$ cat src/rtl/crossbar_allocator.sv
// Sequential crossbar allocator: per-output round-robin arbitration with packet-long locks.
// Define XBAR_TIMEOUT_EN to build the per-output idle-lock watchdog.
module crossbar_allocator #(
    parameter int unsigned number_ports   = 4,
    parameter int unsigned DEST_W         = $clog2(number_ports),
    parameter int unsigned TIMEOUT_CYCLES = 256
) (
    input  logic                                 clk,
    input  logic                                 rst,
    input  logic [number_ports-1:0]              req_valid,
    input  logic [DEST_W*number_ports-1:0]       req_dest,
    input  logic [number_ports-1:0]              req_last,
    output logic [number_ports-1:0]              req_ready,
    output logic [number_ports*number_ports-1:0] gnt,
    output logic [number_ports*number_ports-1:0] ctr,
    output logic [number_ports-1:0]              out_busy,
    output logic                                 timeout_err
);
    localparam int unsigned N = number_ports;

    if (number_ports < 2 || number_ports > 16 || TIMEOUT_CYCLES < 1) begin : g_param_err
        $error("crossbar_allocator: illegal parameter set");
    end

    typedef enum logic {IN_IDLE = 1'b0, IN_LOCKED = 1'b1} in_state_e;
    typedef enum logic {OUT_FREE = 1'b0, OUT_BUSY = 1'b1} out_state_e;

    in_state_e         in_state_q  [N];
    in_state_e         in_state_d  [N];
    out_state_e        out_state_q [N];
    out_state_e        out_state_d [N];
    logic [DEST_W-1:0] dest_q      [N];
    logic [DEST_W-1:0] dest_d      [N];
    logic [DEST_W-1:0] ptr_q       [N];
    logic [DEST_W-1:0] ptr_d       [N];
    logic [N*N-1:0]    gnt_q, gnt_d;
    logic [N*N-1:0]    ctr_q, ctr_d;
    logic [N-1:0]      release_c;
    logic [N-1:0]      expire_c;
    logic [N-1:0]      cand_c;
    logic [N-1:0]      sel_c;
    logic              found_c;

`ifdef XBAR_TIMEOUT_EN
    localparam int unsigned CNT_W = $clog2(TIMEOUT_CYCLES + 1);

    logic [CNT_W-1:0] cnt_q [N];
    logic [CNT_W-1:0] cnt_d [N];
    logic             err_q, err_d;
    logic [N-1:0]     out_beat_c;

    // Count BUSY cycles with no beat; expiry forces a release like a tail beat.
    always_comb begin
        err_d      = err_q;
        out_beat_c = '0;
        expire_c   = '0;
        for (int o = 0; o < N; o++) begin
            cnt_d[o] = '0;
            for (int i = 0; i < N; i++) begin
                if (gnt_q[o*N+i] && req_valid[i]) begin
                    out_beat_c[o] = 1'b1;
                end
            end
            if (out_state_q[o] == OUT_BUSY && !out_beat_c[o]) begin
                if (cnt_q[o] == CNT_W'(TIMEOUT_CYCLES - 1)) begin
                    expire_c[o] = 1'b1;
                    err_d       = 1'b1;
                end else begin
                    cnt_d[o] = cnt_q[o] + CNT_W'(1);
                end
            end
        end
    end

    always_ff @(posedge clk or posedge rst) begin
        if (rst) begin
            err_q <= 1'b0;
            for (int o = 0; o < N; o++) begin
                cnt_q[o] <= '0;
            end
        end else begin
            err_q <= err_d;
            for (int o = 0; o < N; o++) begin
                cnt_q[o] <= cnt_d[o];
            end
        end
    end

    assign timeout_err = err_q;
`else
    assign expire_c    = '0;
    assign timeout_err = 1'b0;
`endif

    // Release, arbitration of outputs that were FREE this cycle, and control-word build.
    always_comb begin
        gnt_d     = gnt_q;
        release_c = '0;
        cand_c    = '0;
        sel_c     = '0;
        found_c   = 1'b0;
        for (int i = 0; i < N; i++) begin
            in_state_d[i] = in_state_q[i];
            dest_d[i]     = dest_q[i];
        end
        for (int o = 0; o < N; o++) begin
            out_state_d[o] = out_state_q[o];
            ptr_d[o]       = ptr_q[o];
        end

        for (int i = 0; i < N; i++) begin
            if (in_state_q[i] == IN_LOCKED) begin
                if (req_valid[i] && req_last[i]) begin
                    release_c[i] = 1'b1;
                end
                for (int o = 0; o < N; o++) begin
                    if (gnt_q[o*N+i] && expire_c[o]) begin
                        release_c[i] = 1'b1;
                    end
                end
            end
        end

        for (int i = 0; i < N; i++) begin
            if (release_c[i]) begin
                in_state_d[i] = IN_IDLE;
                for (int o = 0; o < N; o++) begin
                    if (gnt_q[o*N+i]) begin
                        out_state_d[o] = OUT_FREE;
                    end
                    gnt_d[o*N+i] = 1'b0;
                end
            end
        end

        for (int o = 0; o < N; o++) begin
            if (out_state_q[o] == OUT_FREE) begin
                for (int c = 0; c < N; c++) begin
                    cand_c[c] = (in_state_q[c] == IN_IDLE) && req_valid[c] &&
                                (req_dest[c*DEST_W +: DEST_W] == DEST_W'(o));
                end
                found_c = 1'b0;
                sel_c   = '0;
                // Two passes give a wrapping search starting at ptr.
                for (int c = 0; c < N; c++) begin
                    if (!found_c && cand_c[c] && (DEST_W'(c) >= ptr_q[o])) begin
                        found_c  = 1'b1;
                        sel_c[c] = 1'b1;
                    end
                end
                for (int c = 0; c < N; c++) begin
                    if (!found_c && cand_c[c]) begin
                        found_c  = 1'b1;
                        sel_c[c] = 1'b1;
                    end
                end
                for (int c = 0; c < N; c++) begin
                    if (sel_c[c]) begin
                        in_state_d[c]  = IN_LOCKED;
                        dest_d[c]      = DEST_W'(o);
                        out_state_d[o] = OUT_BUSY;
                        gnt_d[o*N+c]   = 1'b1;
                        ptr_d[o]       = DEST_W'((c + 1) % N);
                    end
                end
            end
        end

        ctr_d = '0;
        for (int i = 0; i < N; i++) begin
            for (int j = 0; j < N; j++) begin
                ctr_d[i*N+j] = (in_state_d[i] == IN_LOCKED) && (DEST_W'(j) >= dest_d[i]);
            end
        end
    end

    always_ff @(posedge clk or posedge rst) begin
        if (rst) begin
            gnt_q <= '0;
            ctr_q <= '0;
            for (int i = 0; i < N; i++) begin
                in_state_q[i]  <= IN_IDLE;
                dest_q[i]      <= '0;
                out_state_q[i] <= OUT_FREE;
                ptr_q[i]       <= '0;
            end
        end else begin
            gnt_q <= gnt_d;
            ctr_q <= ctr_d;
            for (int i = 0; i < N; i++) begin
                in_state_q[i]  <= in_state_d[i];
                dest_q[i]      <= dest_d[i];
                out_state_q[i] <= out_state_d[i];
                ptr_q[i]       <= ptr_d[i];
            end
        end
    end

    assign gnt = gnt_q;
    assign ctr = ctr_q;

    always_comb begin
        for (int i = 0; i < N; i++) begin
            req_ready[i] = (in_state_q[i] == IN_LOCKED);
            out_busy[i]  = (out_state_q[i] == OUT_BUSY);
        end
    end

endmodule

$ cat config.mk
export PLATFORM = ihp-sg13g2
export DESIGN_NAME = crossbar_allocator
export DESIGN_NICKNAME = d
export VERILOG_FILES = /design/src/rtl/crossbar_allocator.sv
export SDC_FILE = /design/constraint.sdc
export NUM_CORES = 1
export LEC_CHECK = 0
export ABC_AREA = 1
export BUFFER_PORTS_ARGS = -buffer_cell sg13g2_buf_4
export CORE_MARGIN = 20
export CORE_UTILIZATION = 50
export CTS_CLUSTER_DIAMETER = 150
export DETAILED_ROUTE_END_ITERATION = 7
export PLACE_DENSITY = 0.85
export SYNTH_ARGS = -nofsm -noshare
export SYNTH_HDL_FRONTEND = slang
export SYNTH_SLANG_ARGS = --single-unit
$ cat constraint.sdc
create_clock -name clk -period 1.3 [get_ports clk]
set_input_delay 0.13 -clock clk [delete_from_list [all_inputs] [get_ports clk]]
set_output_delay 0.13 -clock clk [all_outputs]
set_load 0.02 [all_outputs]
### After elaboration in Yosys (flattened, before gate mapping)

Cells that the tools add are included.
Widths: inputs -> output; s select.

| storage, ports and cells | value |
|---|---|
| bits in registers | 56 |
| input bits | 18 |
| output and inout bits | 41 |
| word-level logic and storage cells | 422 |

| cells by class | value |
|---|---|
| $lt $le $gt $ge | 24 |
| eq/ne operators | 12 |
| muxes and demuxes | 244 |
| bitwise logic cells | 8 |
| reduce and logical (&&, ||, !) cells | 116 |

Operators by type and width:

| cell | count |
|---|---|
| $mux 1 | 196 |
| $logic_and 1x1->1 | 76 |
| $mux 2 | 32 |
| $mux 4 | 12 |
| $ge 1x2->1 const A | 16 |
| $mux 8 | 4 |
| $logic_not 1->1 | 28 |
| $eq 2x2->1 const B | 8 |
| $ge 2x2->1 const A | 8 |
| $reduce_bool 4->1 | 4 |
| $eq 2x1->1 const B | 4 |
| $logic_not 2->1 | 4 |
| $not 1->1 | 8 |
| $reduce_and 2->1 | 4 |

### Depth between registers and ports, before layout

Gate-level depths: netlist of run 1.

| logic depth | value |
|---|---|
| word-level depth | 46 |
| mapped depth | 14 |
| depth with buffers taken out | 14 |

### Worst setup path before layout of run 1

OpenSTA, ideal clock, no wires.

| timing path | value |
|---|---|
| kind | reg2reg |
| start point | register ctr[3] (netlist name) |
| end point | register ctr_q[2] (netlist: ctr[2]) |
| setup time | 123 ps |
| arrival | 1133 ps |
| data required time | 1177 ps |
| setup slack | 43 ps |
| stages on the path, launching flop included | 12 |
| buffers on the path | 0 |
| period minus slack after synthesis | 1257 ps |
| cell sequence | dfrbpq_1 nor3_2 nand3_1 nand2_1 nand2_2 nand2_2 nor2_2 o21ai_1 nand3_1 inv_2 and2_1 a21oi_1 |

RTL lines:

| item | line | RTL |
|---|---|---|
| end signal, assigned | 189 | `ctr_q <= ctr_d;` |
| end, declared | 37 | `logic [N*N-1:0] ctr_q, ctr_d;` |

### Final worst setup path of run 1

| timing path | value |
|---|---|
| start point | register ptr_q[3] in the netlist's numbering |
| end point | register ctr_q[10] (netlist: ctr[10]) |

| between the ends | value |
|---|---|
| longest elaborated chain between the ends | 36 |
| elaborated cells on any way between the ends | 43 |
| those cells by class | 4 x order compare; 23 x mux; 16 x reduce/logical |

RTL lines:

| item | line | RTL |
|---|---|---|
| start, declared | 34 | `logic [DEST_W-1:0] ptr_q [N];` |
| start signal, assigned by index | 194 | `ptr_q[i] <= ptr_d[i];` |
| $ge 1x2->1 | 146 | `if (!found_c && cand_c[c] && (DEST_W'(c) >= ptr_q[o])) begin` |
| $logic_and 1x1->1 | 146 |  |
| $mux 1 | 146 |  |
| $mux 1 | 137 | `if (out_state_q[o] == OUT_FREE) begin` |
| $logic_not 1->1 | 146 |  |
| $logic_and 1x1->1 (2 in series) | 146 |  |
| $mux 1 | 146 |  |
| $mux 1 | 137 |  |
| [... 20 more ...] | -- |  |
| $mux 1 * | 137 |  |
| $mux 2 | 158 | `if (sel_c[c]) begin` |
| $mux 8 | 137 |  |
| $mux 2 | 158 |  |
| $mux 8 | 137 |  |
| $ge 2x2->1 | 172 | `ctr_d[i*N+j] = (in_state_d[i] == IN_LOCKED) && (DEST_W'(j) >= dest_d[i]);` |
| $logic_and 1x1->1 * | 172 |  |
| named net ctr_d[10] | 37 |  |

The timed path passes the listed nets; every way through them passes the cells marked *. The select of a mux whose other input is x is not followed.
A chain may end at the register's enable or synchronous reset.

==> results.cfg, run 1 <==
[synthesis]
synth_cells = 326
synthTopCellsByCount = inv_1, nand2_1, dfrbpq_1
yosys_warnings = 1
yosysUniqueCellTypes = 28
yosysTopAreaCellShare_pct = 52.8
synth-seq-area-share_pct = 52.8
yosysMostFrequentCell = inv_1
synth-seq-cells = 52
postSynthAreaPerCell_sq_um = 14.8
yosys_most_used_dff = dfrbpq_1
synth_top_area_cell = dfrbpq_1
syn-cell-area_sq_um = 4820
yosys-top-cells-area = dfrbpq_1, nand2_1, inv_1
syn_nets = 344

[global_route]
grt_pass1_vias = 2510
gr-total-overflow = 0
antenna_found_initial = 0
grt_pass1_wl_mm = 16.0
grtUsageTotal_pct = 7.45
grt_max_degree = 9

[worst_setup_path]
worstReg2RegEnd = ctr[10]$_DFF_PP0_
crit_arrival_ns = 1.54
cp.required_ns = 1.41
crit_path_end_kind = flip-flop
cp-start-kind = flip-flop
crit_path_max_fanout = 5
slowest_delay_ns = 0.27
reg2reg_from = ptr_q[3]$_DFFE_PP0P_
worstRegToRegCells = 10
startpoint = ptr_q[3]$_DFFE_PP0P_
cpMaxStageDelayCell = dfrbpq_1
crit_chain = inv_1 -> nand3_1 -> o21ai_1 -> nor3_2 -> nand4_1 -> buf_1 -> a21oi_2 -> buf_1 -> nor3_2 -> a21oi_2
critPathKind = flip-flop to flip-flop
critPathCapture = ctr[10]$_DFF_PP0_
rrSetupSlack_ns = -0.13

[sta]
hold_viol = 0
clock.fmax_mhz = 700
rsz0062_at_grt = yes
min_period_ns = 1.43
finClkSkew_ns = 0.0118
finalCritPeriodShare_pct = 110
tightestPinTransition_ns = 0.235
setup_viol_count_final = 30
fin_ws_ns = -0.128
drv_fanout = 0
slew_viol_final = 0
slew_headroom_pct = 90.6

[clock_tree]
cts_buffers = 9
cts_max_level = 3
cts_root_buf = buf_4
cts.sinks = 52
clockBufferDepth = 2
clk_pin_slew_ns = 0.05
cts_tree = built
hold_buffers = 0
clock_latency_ns = 0.24

[final_layout]
drive_gt1_share_pct = 32.2
nNetsFinal = 473
fill_cells = 426
area_growth_pct = 34.1
n_antenna_cell = 0
instances_no_fill = 457
multi_input_area_sq_um = 2050
postLayoutCellArea_sq_um = 6460
area.sequential_sq_um = 2550

[pwr]
peakVddDrop_uv = 9420
power.leakage_nw = 224
pwr_density_cell_nw_per_um2 = 1010

[route]
drc_errors = 0
dr.pass1.iters = 4
drt-total-wl_mm = 11.5
wl_per_cell_microns = 25.1
ant_nets = 0
drt_iter0_drc = 159
vias = 2776
via_per_inst = 6.07

[placement]
place_congestion = 0.514
dp_cells = 414
postPlaceCellArea_sq_um = 5890
dp_slack_ns = -0.0526
dpl.hpwl_mm = 8.24
io_buffers = 57

[floorplanning]
rows = 25
fp.dieArea_sq_um = 19100
taps = 0
io_pins = 59
design.core.area_sq_um = 9250
die_width_microns = 138
die_h_microns = 138
initial_core_util_pct = 52.1

[run_status]
status = finished with violations
violations = negative setup slack

[worst_hold_path]
hp-class = input port to asynchronous set/reset pin

[run]
cap_violations = 0
-- where the power goes --
part | total, W | switching [W] | internal, W
clock network | 0.000616 | 0.000351 | 0.000265
logic | 0.00244 | 0.00135 | 0.00109
registers | 0.00348 | 0.000319 | 0.00316
-- cells in the final DEF (no fill, tap or decap), drive strengths merged, types with 10 or more instances in the layout --
| cell | Yosys | final |
|---|---|---|
| buf | 5 | 132 |
| inv | 64 | 68 |
| nand2 | 60 | 60 |
| dfrbpq | 52 | 52 |
| nand3 | 31 | 31 |
| o21ai | 23 | 23 |
| nor2 | 23 | 23 |
| a21oi | 20 | 20 |
| a21o | 11 | 11 |
| nand4 | 10 | 10 |
-- worst min-delay path by stage --
stage | startpoint | endpoint | slack [ns]
after floorplan | ptr_q[2]$_DFFE_PP0P_ | ptr_q[2]$_DFFE_PP0P_ | 0.28
after global placement | ptr_q[2]$_DFFE_PP0P_ | ptr_q[2]$_DFFE_PP0P_ | 0.30
after detailed placement | dest_q[5]$_DFF_PP0_ | dest_q[5]$_DFF_PP0_ | 0.31
after CTS | rst | ctr[9]$_DFF_PP0_ | 0.16
after global routing | rst | ctr[9]$_DFF_PP0_ | 0.16
final | rst | ctr[9]$_DFF_PP0_ | 0.17
-- worst max-delay path: cells and delay by family, from the launching register on --
kind,cells,cell delay [ns]
flops,1,0.27
simple gates,4,0.46
buf+inv,3,0.32
compound gates,3,0.26
-- final cells by class --
cell class	count	share of cell area (%)
clock buffer	9	2.02
clock inverter	4	0.337
inverter	64	5.73
multi-input combinational	204	31.7
sequential	52	39.5
tie	1	0.112
timing repair buffer	123	20.7
-- state kept, by name, indices dropped and copies added (netlist names) --
name,count
ctr,16
gnt,16
dest_q,8
ptr_q,8
out_busy,4
-- cell families after synthesis --
logic type,count (synthesis),synth area share [%]
other cells,1,0.151
simple gates,147,26.8
compound gates,57,11.9
buf+inv,69,8.24
flops,52,52.8
-- repair_timing --
item / in CTS / in global routing
pin swaps: 9 / 22
resized for setup: 14 / 40
gates cloned: 0 / 0
setup buffers: 14 / 19
setup endpoints to repair: 11 / 33
-- metal layers --
metal   up-vias  track usage [%]  wire length (microns)
Metal3      152             10.6                   4340
Metal2     1268             20.2                   6110
Metal5        -                0                     16
Metal4        4            0.291                   1010
Metal1     1352                -                      -
-- metrics by stage --
stage | power, W | utilization (%) | setup TNS (ns) | hold WS (ns)
detailed placement | 0.00565 | 63.7 | -0.224 | 0.309
floorplan | 0.00459 | - | 0 | 0.284
global placement | 0.00559 | 63.7 | -0.0458 | 0.303
global route | 0.00686 | 69.9 | -4.83 | 0.156
finish | 0.00653 | 69.9 | -2.03 | 0.168
CTS | 0.00635 | 67.1 | -0.0204 | 0.161
No activity file was read; power rests on OpenSTA's default activity.
==> inputs of run 2 (changes only) <==
--- a/config.mk
+++ b/config.mk
@@ -11,7 +11,7 @@
 export CORE_UTILIZATION = 50
 export CTS_CLUSTER_DIAMETER = 150
 export DETAILED_ROUTE_END_ITERATION = 7
-export PLACE_DENSITY = 0.85
+export PLACE_DENSITY = 0.82
 export SYNTH_ARGS = -nofsm -noshare
 export SYNTH_HDL_FRONTEND = slang
 export SYNTH_SLANG_ARGS = --single-unit
==> constraint.sdc (replaced) <==
create_clock -name clk -period 1.7 [get_ports clk]
set_input_delay 0.17 -clock clk [delete_from_list [all_inputs] [get_ports clk]]
set_output_delay 0.17 -clock clk [all_outputs]
set_load 0.02 [all_outputs]
==> results.cfg, run 2 (synthesis results as in run 1) <==
[route]
wirelength_metal2_mm = 5.51
drc_errors = 0
top_layer = Metal4
wl_metal4_microns = 394
via_per_inst = 5.99
wl_per_cell_microns = 25.2
ant_nets = 0
drt-total-wl_mm = 10.1
vias = 2397
metal3_wirelength_mm = 4.16
dr.pass1.iters = 4
drt_iter0_drc = 145

[sta]
rsz0062_at_grt = no
hold_viol = 0
tightestPinTransition_ns = 0.288
slew_viol_final = 0
slew_headroom_pct = 88.5
setup_viol_count_final = 0
finClkSkew_ns = 0.00861
setup_tns_ns = 0
clock.fmax_mhz = 673
finalCritPeriodShare_pct = 87.4
drv_fanout = 0
min_period_ns = 1.49

[floorplanning]
initial_core_util_pct = 52.1
rows = 25
fp.dieArea_sq_um = 19100
io_pins = 59
die_h_microns = 138
design.core.area_sq_um = 9250
die_width_microns = 138
taps = 0

[clock_tree]
clockBufferDepth = 2
cts_tree = built
cts_root_buf = buf_4
clk_pin_slew_ns = 0.05
clock_latency_ns = 0.24
cts.sinks = 52
hold_buffers = 0
postCtsSetupRepairBufs = 0
cts_max_level = 3
post_cts_resized = 0
cts_buffers = 9

[worst_setup_path]
crit_path_end_kind = flip-flop
cp.required_ns = 1.81
crit_path_max_fanout = 5
reg2reg_from = ctr[7]$_DFF_PP0_
crit_arrival_ns = 1.59
worstRegToRegCells = 10
critPathKind = flip-flop to flip-flop
cp-start-kind = flip-flop
worstReg2RegEnd = ctr[0]$_DFF_PP0_
rrSetupSlack_ns = 0.21

[global_route]
gr-total-overflow = 0
grtUsageTotal_pct = 7.29
antenna_found_initial = 0
grt_max_degree = 9
grt_pass1_vias = 2381
grt_pass1_wl_mm = 15.5

[worst_hold_path]
hp-class = input port to asynchronous set/reset pin

[final_layout]
area_growth_pct = 21.0
layout_commonest_cell = buf_4
fill_cells = 496
n_antenna_cell = 0
multi_input_area_sq_um = 1870
area.sequential_sq_um = 2550
postLayoutCellArea_sq_um = 5830
final_cell_mix = buf_4, inv_1, nand2_1, dfrbpq_1, nand3_1
drive_gt1_share_pct = 22.8
nNetsFinal = 416

[placement]
dpl.hpwl_mm = 8.27
postPlaceCellArea_sq_um = 5680
io_buffers = 57
place_congestion = 0.523

[run]
cap_violations = 0

[pwr]
peakVddDrop_uv = 7190
power.leakage_nw = 246
pwr_density_cell_nw_per_um2 = 808

[run_status]
status = finished clean
run 2: changes by cell type in the layout (fill, tap and decap cells not counted), moves of 5 or more:
cell / previous run / this run
nor2_2: 9 / 3
a21oi_2: 10 / 2
nand2_2: 25 / 7
a21oi_1: 10 / 18
nor2_1: 14 / 20
inv_2: 9 / 4
buf_2: 7 / 1
inv_1: 58 / 63
nand2_1: 35 / 53
buf_1: 58 / 8
run 2: cell type report:
class                           count  share of cell area, %
Timing Repair Buffer               66                   15.3
Clock buffer                        9                   2.24
Multi-Input combinational cell    204                   32.0
Tie cell                            1                  0.124
Sequential cell                    52                   43.7
Clock inverter                      4                  0.373
Inverter                           64                   6.19
run 2: routing by layer:
metal	up-vias	GRT usage [%]
Metal2	1078	19.5
Metal5	-	0
Metal3	76	10.7
Metal4	0	0
Metal1	1243	-
run 2: power breakdown:
group	internal [W]	switching [W]
registers	0.00240	0.000252
logic	0.000702	0.000877
clock network	0.000202	0.000271
total	0.00331	0.00140
run 2: how the worst max path moves through the flow:
stage                      from          endpoint  slack, ns
2_1_floorplan               rst  ctr[0]$_DFF_PP0_       0.41
3_3_place_gp        req_dest[5]  ctr[2]$_DFF_PP0_       0.31
3_5_place_dp   ctr[3]$_DFF_PP0_  ctr[0]$_DFF_PP0_       0.27
4_1_cts        ctr[3]$_DFF_PP0_  ctr[0]$_DFF_PP0_       0.25
5_1_grt        ctr[3]$_DFF_PP0_  ctr[6]$_DFF_PP0_       0.06
6_report       ctr[7]$_DFF_PP0_  ctr[0]$_DFF_PP0_       0.21
run 2: critical path, cell delays in order (launching register included):
cell and delay [ns]:
dfrbpq_1 0.23, inv_4 0.04, nand3_1 0.09, nand2b_1 0.20
o21ai_1 0.22, nor3_2 0.10, nand2_1 0.06, a21o_2 0.13
and2_1 0.12, nand2_2 0.08, nor3_2 0.10
run 2: per-stage QoR:
stage	power, W	worst slack [ns]	hold WS [ns]	util (%)	cells
global placement	0.00423	0.314	0.306	61.4	387
detailed placement	0.00427	0.274	0.311	61.4	387
global route	0.00496	0.0639	0.177	63.0	400
CTS	0.00474	0.251	0.185	63.0	400
floorplan	0.00351	0.412	0.284	-	326
finish	0.00471	0.214	0.189	63.0	400
==> inputs of run 3 (changes only) <==
--- a/config.mk
+++ b/config.mk
@@ -8,10 +8,10 @@
 export ABC_AREA = 1
 export BUFFER_PORTS_ARGS = -buffer_cell sg13g2_buf_4
 export CORE_MARGIN = 20
-export CORE_UTILIZATION = 50
+export CORE_UTILIZATION = 53
 export CTS_CLUSTER_DIAMETER = 150
 export DETAILED_ROUTE_END_ITERATION = 7
-export PLACE_DENSITY = 0.82
+export PLACE_DENSITY = 0.86
 export SYNTH_ARGS = -nofsm -noshare
 export SYNTH_HDL_FRONTEND = slang
 export SYNTH_SLANG_ARGS = --single-unit
==> results.cfg, run 3 (synthesis results as in run 1) <==
[run_status]
status = finished clean

[pwr]
finalPower_w = 0.00471
power.leakage_nw = 210
p_switching_w = 0.00140
p_int_w = 0.00331
clockPowerShare_pct = 9.8
combinationalPowerShare_pct = 33.6
swShare_pct = 29.7
seqPwrFrac_pct = 56.6
pwr_density_cell_nw_per_um2 = 806
peakVddDrop_uv = 7530

[final_layout]
layout_commonest_cell = buf_4
multi_input_area_sq_um = 1870
nNetsFinal = 418
area_growth_pct = 21.2
drive_gt1_share_pct = 22.4
n_antenna_cell = 0
area.sequential_sq_um = 2550
fill_cells = 437
final_cell_mix = buf_4, inv_1, nand2_1, dfrbpq_1, nand3_1

[worst_setup_path]
crit_chain = nor3_2 -> nand3_1 -> nand2_2 -> a21oi_1 -> nand2_1 -> o21ai_1 -> nand2b_1 -> nand2_1 -> nand2_1 -> nand2_1 -> nand2_1 -> nor2_1
cp_top_family = simple AND/OR/NAND/NOR gates
crit_path_end_kind = flip-flop
cp-start-kind = flip-flop
worstRegToRegCells = 12
critPathKind = flip-flop to flip-flop
slowest_delay_ns = 0.29
cpMaxStageDelayCell = dfrbpq_1
crit_path_max_fanout = 6
worstReg2RegEnd = ctr[4]$_DFF_PP0_
crit_arrival_ns = 1.60
rrSetupSlack_ns = 0.21
cpMostUsedCell = nand2_1
cp_num_buf_inv = 0
cp.required_ns = 1.81
reg2reg_from = ctr[3]$_DFF_PP0_

[floorplanning]
design.core.area_sq_um = 8620
die_h_microns = 135
fp.dieArea_sq_um = 18300
die_width_microns = 135
initial_core_util_pct = 55.9
io_pins = 59
taps = 0
rows = 24

[global_route]
grt_pass1_wl_mm = 15.6
grt_max_degree = 9
grt_use_metal2_pct = 22.1
antenna_found_initial = 0
grt_pass1_vias = 2340
gr-total-overflow = 0
grtUsagemetal3_pct = 10.8
grtUsageTotal_pct = 7.86
grt_util_metal4_pct = 0
busiest_layer = Metal2

[placement]
dpl.hpwl_mm = 8.41
io_buffers = 57
dp_slack_ns = 0.231
place_congestion = 0.478

[clock_tree]
hold_buffers = 0
cts_max_level = 3
cts_root_buf = buf_4
clockBufferDepth = 2
cts_tree = built
cts.sinks = 52
postCtsSetupRepairBufs = 0
cts_buffers = 9
clock_latency_ns = 0.23
post_cts_resized = 0
clk_pin_slew_ns = 0.05

[sta]
finClkSkew_ns = 0.00459
hold_viol = 0
setup_viol_count_final = 0
slew_viol_final = 0
rsz0062_at_grt = no
clock.fmax_mhz = 670
finalCritPeriodShare_pct = 87.8
min_period_ns = 1.49
fin_ws_ns = 0.207
slew_headroom_pct = 86.8
whs_ns = 0.273
tightestPinTransition_ns = 0.332
setup_tns_ns = 0
drv_fanout = 0

[route]
drt-total-wl_mm = 10.0
via_per_inst = 6.12
ant_nets = 0
vias = 2459
drt_iter0_drc = 139
drc_errors = 0
wl_per_cell_microns = 24.9
dr.pass1.iters = 5

[worst_hold_path]
hp-class = input port to flip-flop
hold_end = gnt[1]$_DFF_PP0_
worstHoldStart = req_last[1]
whs_path_depth = 3

[run]
cap_violations = 0
## run 3: layer usage
layer   up-vias  wire, microns
Metal1     1242              -
Metal2     1114           5360
Metal3      103           3960
Metal4        0            705
Metal5        -              0
## run 3: worst max-delay path by stage
| stage | from | endpoint | slack (ns) | depth (start not counted) |
|---|---|---|---|---|
| after floorplan | rst | ctr[0]$_DFF_PP0_ | 0.41 | 1 |
| after global placement | ctr[3]$_DFF_PP0_ | ctr[6]$_DFF_PP0_ | 0.27 | 12 |
| after detailed placement | ctr[3]$_DFF_PP0_ | ctr[2]$_DFF_PP0_ | 0.23 | 12 |
| after CTS | ctr[3]$_DFF_PP0_ | ctr[0]$_DFF_PP0_ | 0.22 | 12 |
| after global routing | ctr[3]$_DFF_PP0_ | ptr_q[1]$_DFFE_PP0P_ | 0.07 | 10 |
| final | ctr[3]$_DFF_PP0_ | ctr[4]$_DFF_PP0_ | 0.21 | 12 |
## run 3: worst min-delay path: cells and delay by family
kind | cells | cell delay, ns
buf+inv | 1 | 0.06
compound gates | 1 | 0.13
simple gates | 1 | 0.10
## run 3: layout make-up
type,count,area share (%)
multi-input combinational,204,32.0
sequential,52,43.6
inverter,64,6.18
clock buffer,9,2.24
tie,1,0.124
clock inverter,4,0.373
timing repair buffer,68,15.5
## run 3: metrics by stage
stage	cell area (sq um)	util, %	std cells
floorplan	4820	-	326
global route	5840	67.8	402
CTS	5840	67.8	402
detailed placement	5690	66.0	389
global placement	5690	66.0	389
finish	5840	67.8	402
## run 3: power groups by stage
stage / logic, W / clock network (W) / registers, W
after CTS: 0.00160 / 0.000470 / 0.00267
final: 0.00158 / 0.000462 / 0.00267
after detailed placement: 0.00159 / 0 / 0.00269
after global placement: 0.00156 / 0 / 0.00268
after global routing: 0.00174 / 0.000512 / 0.00271
after floorplan: 0.000694 / 0 / 0.00282
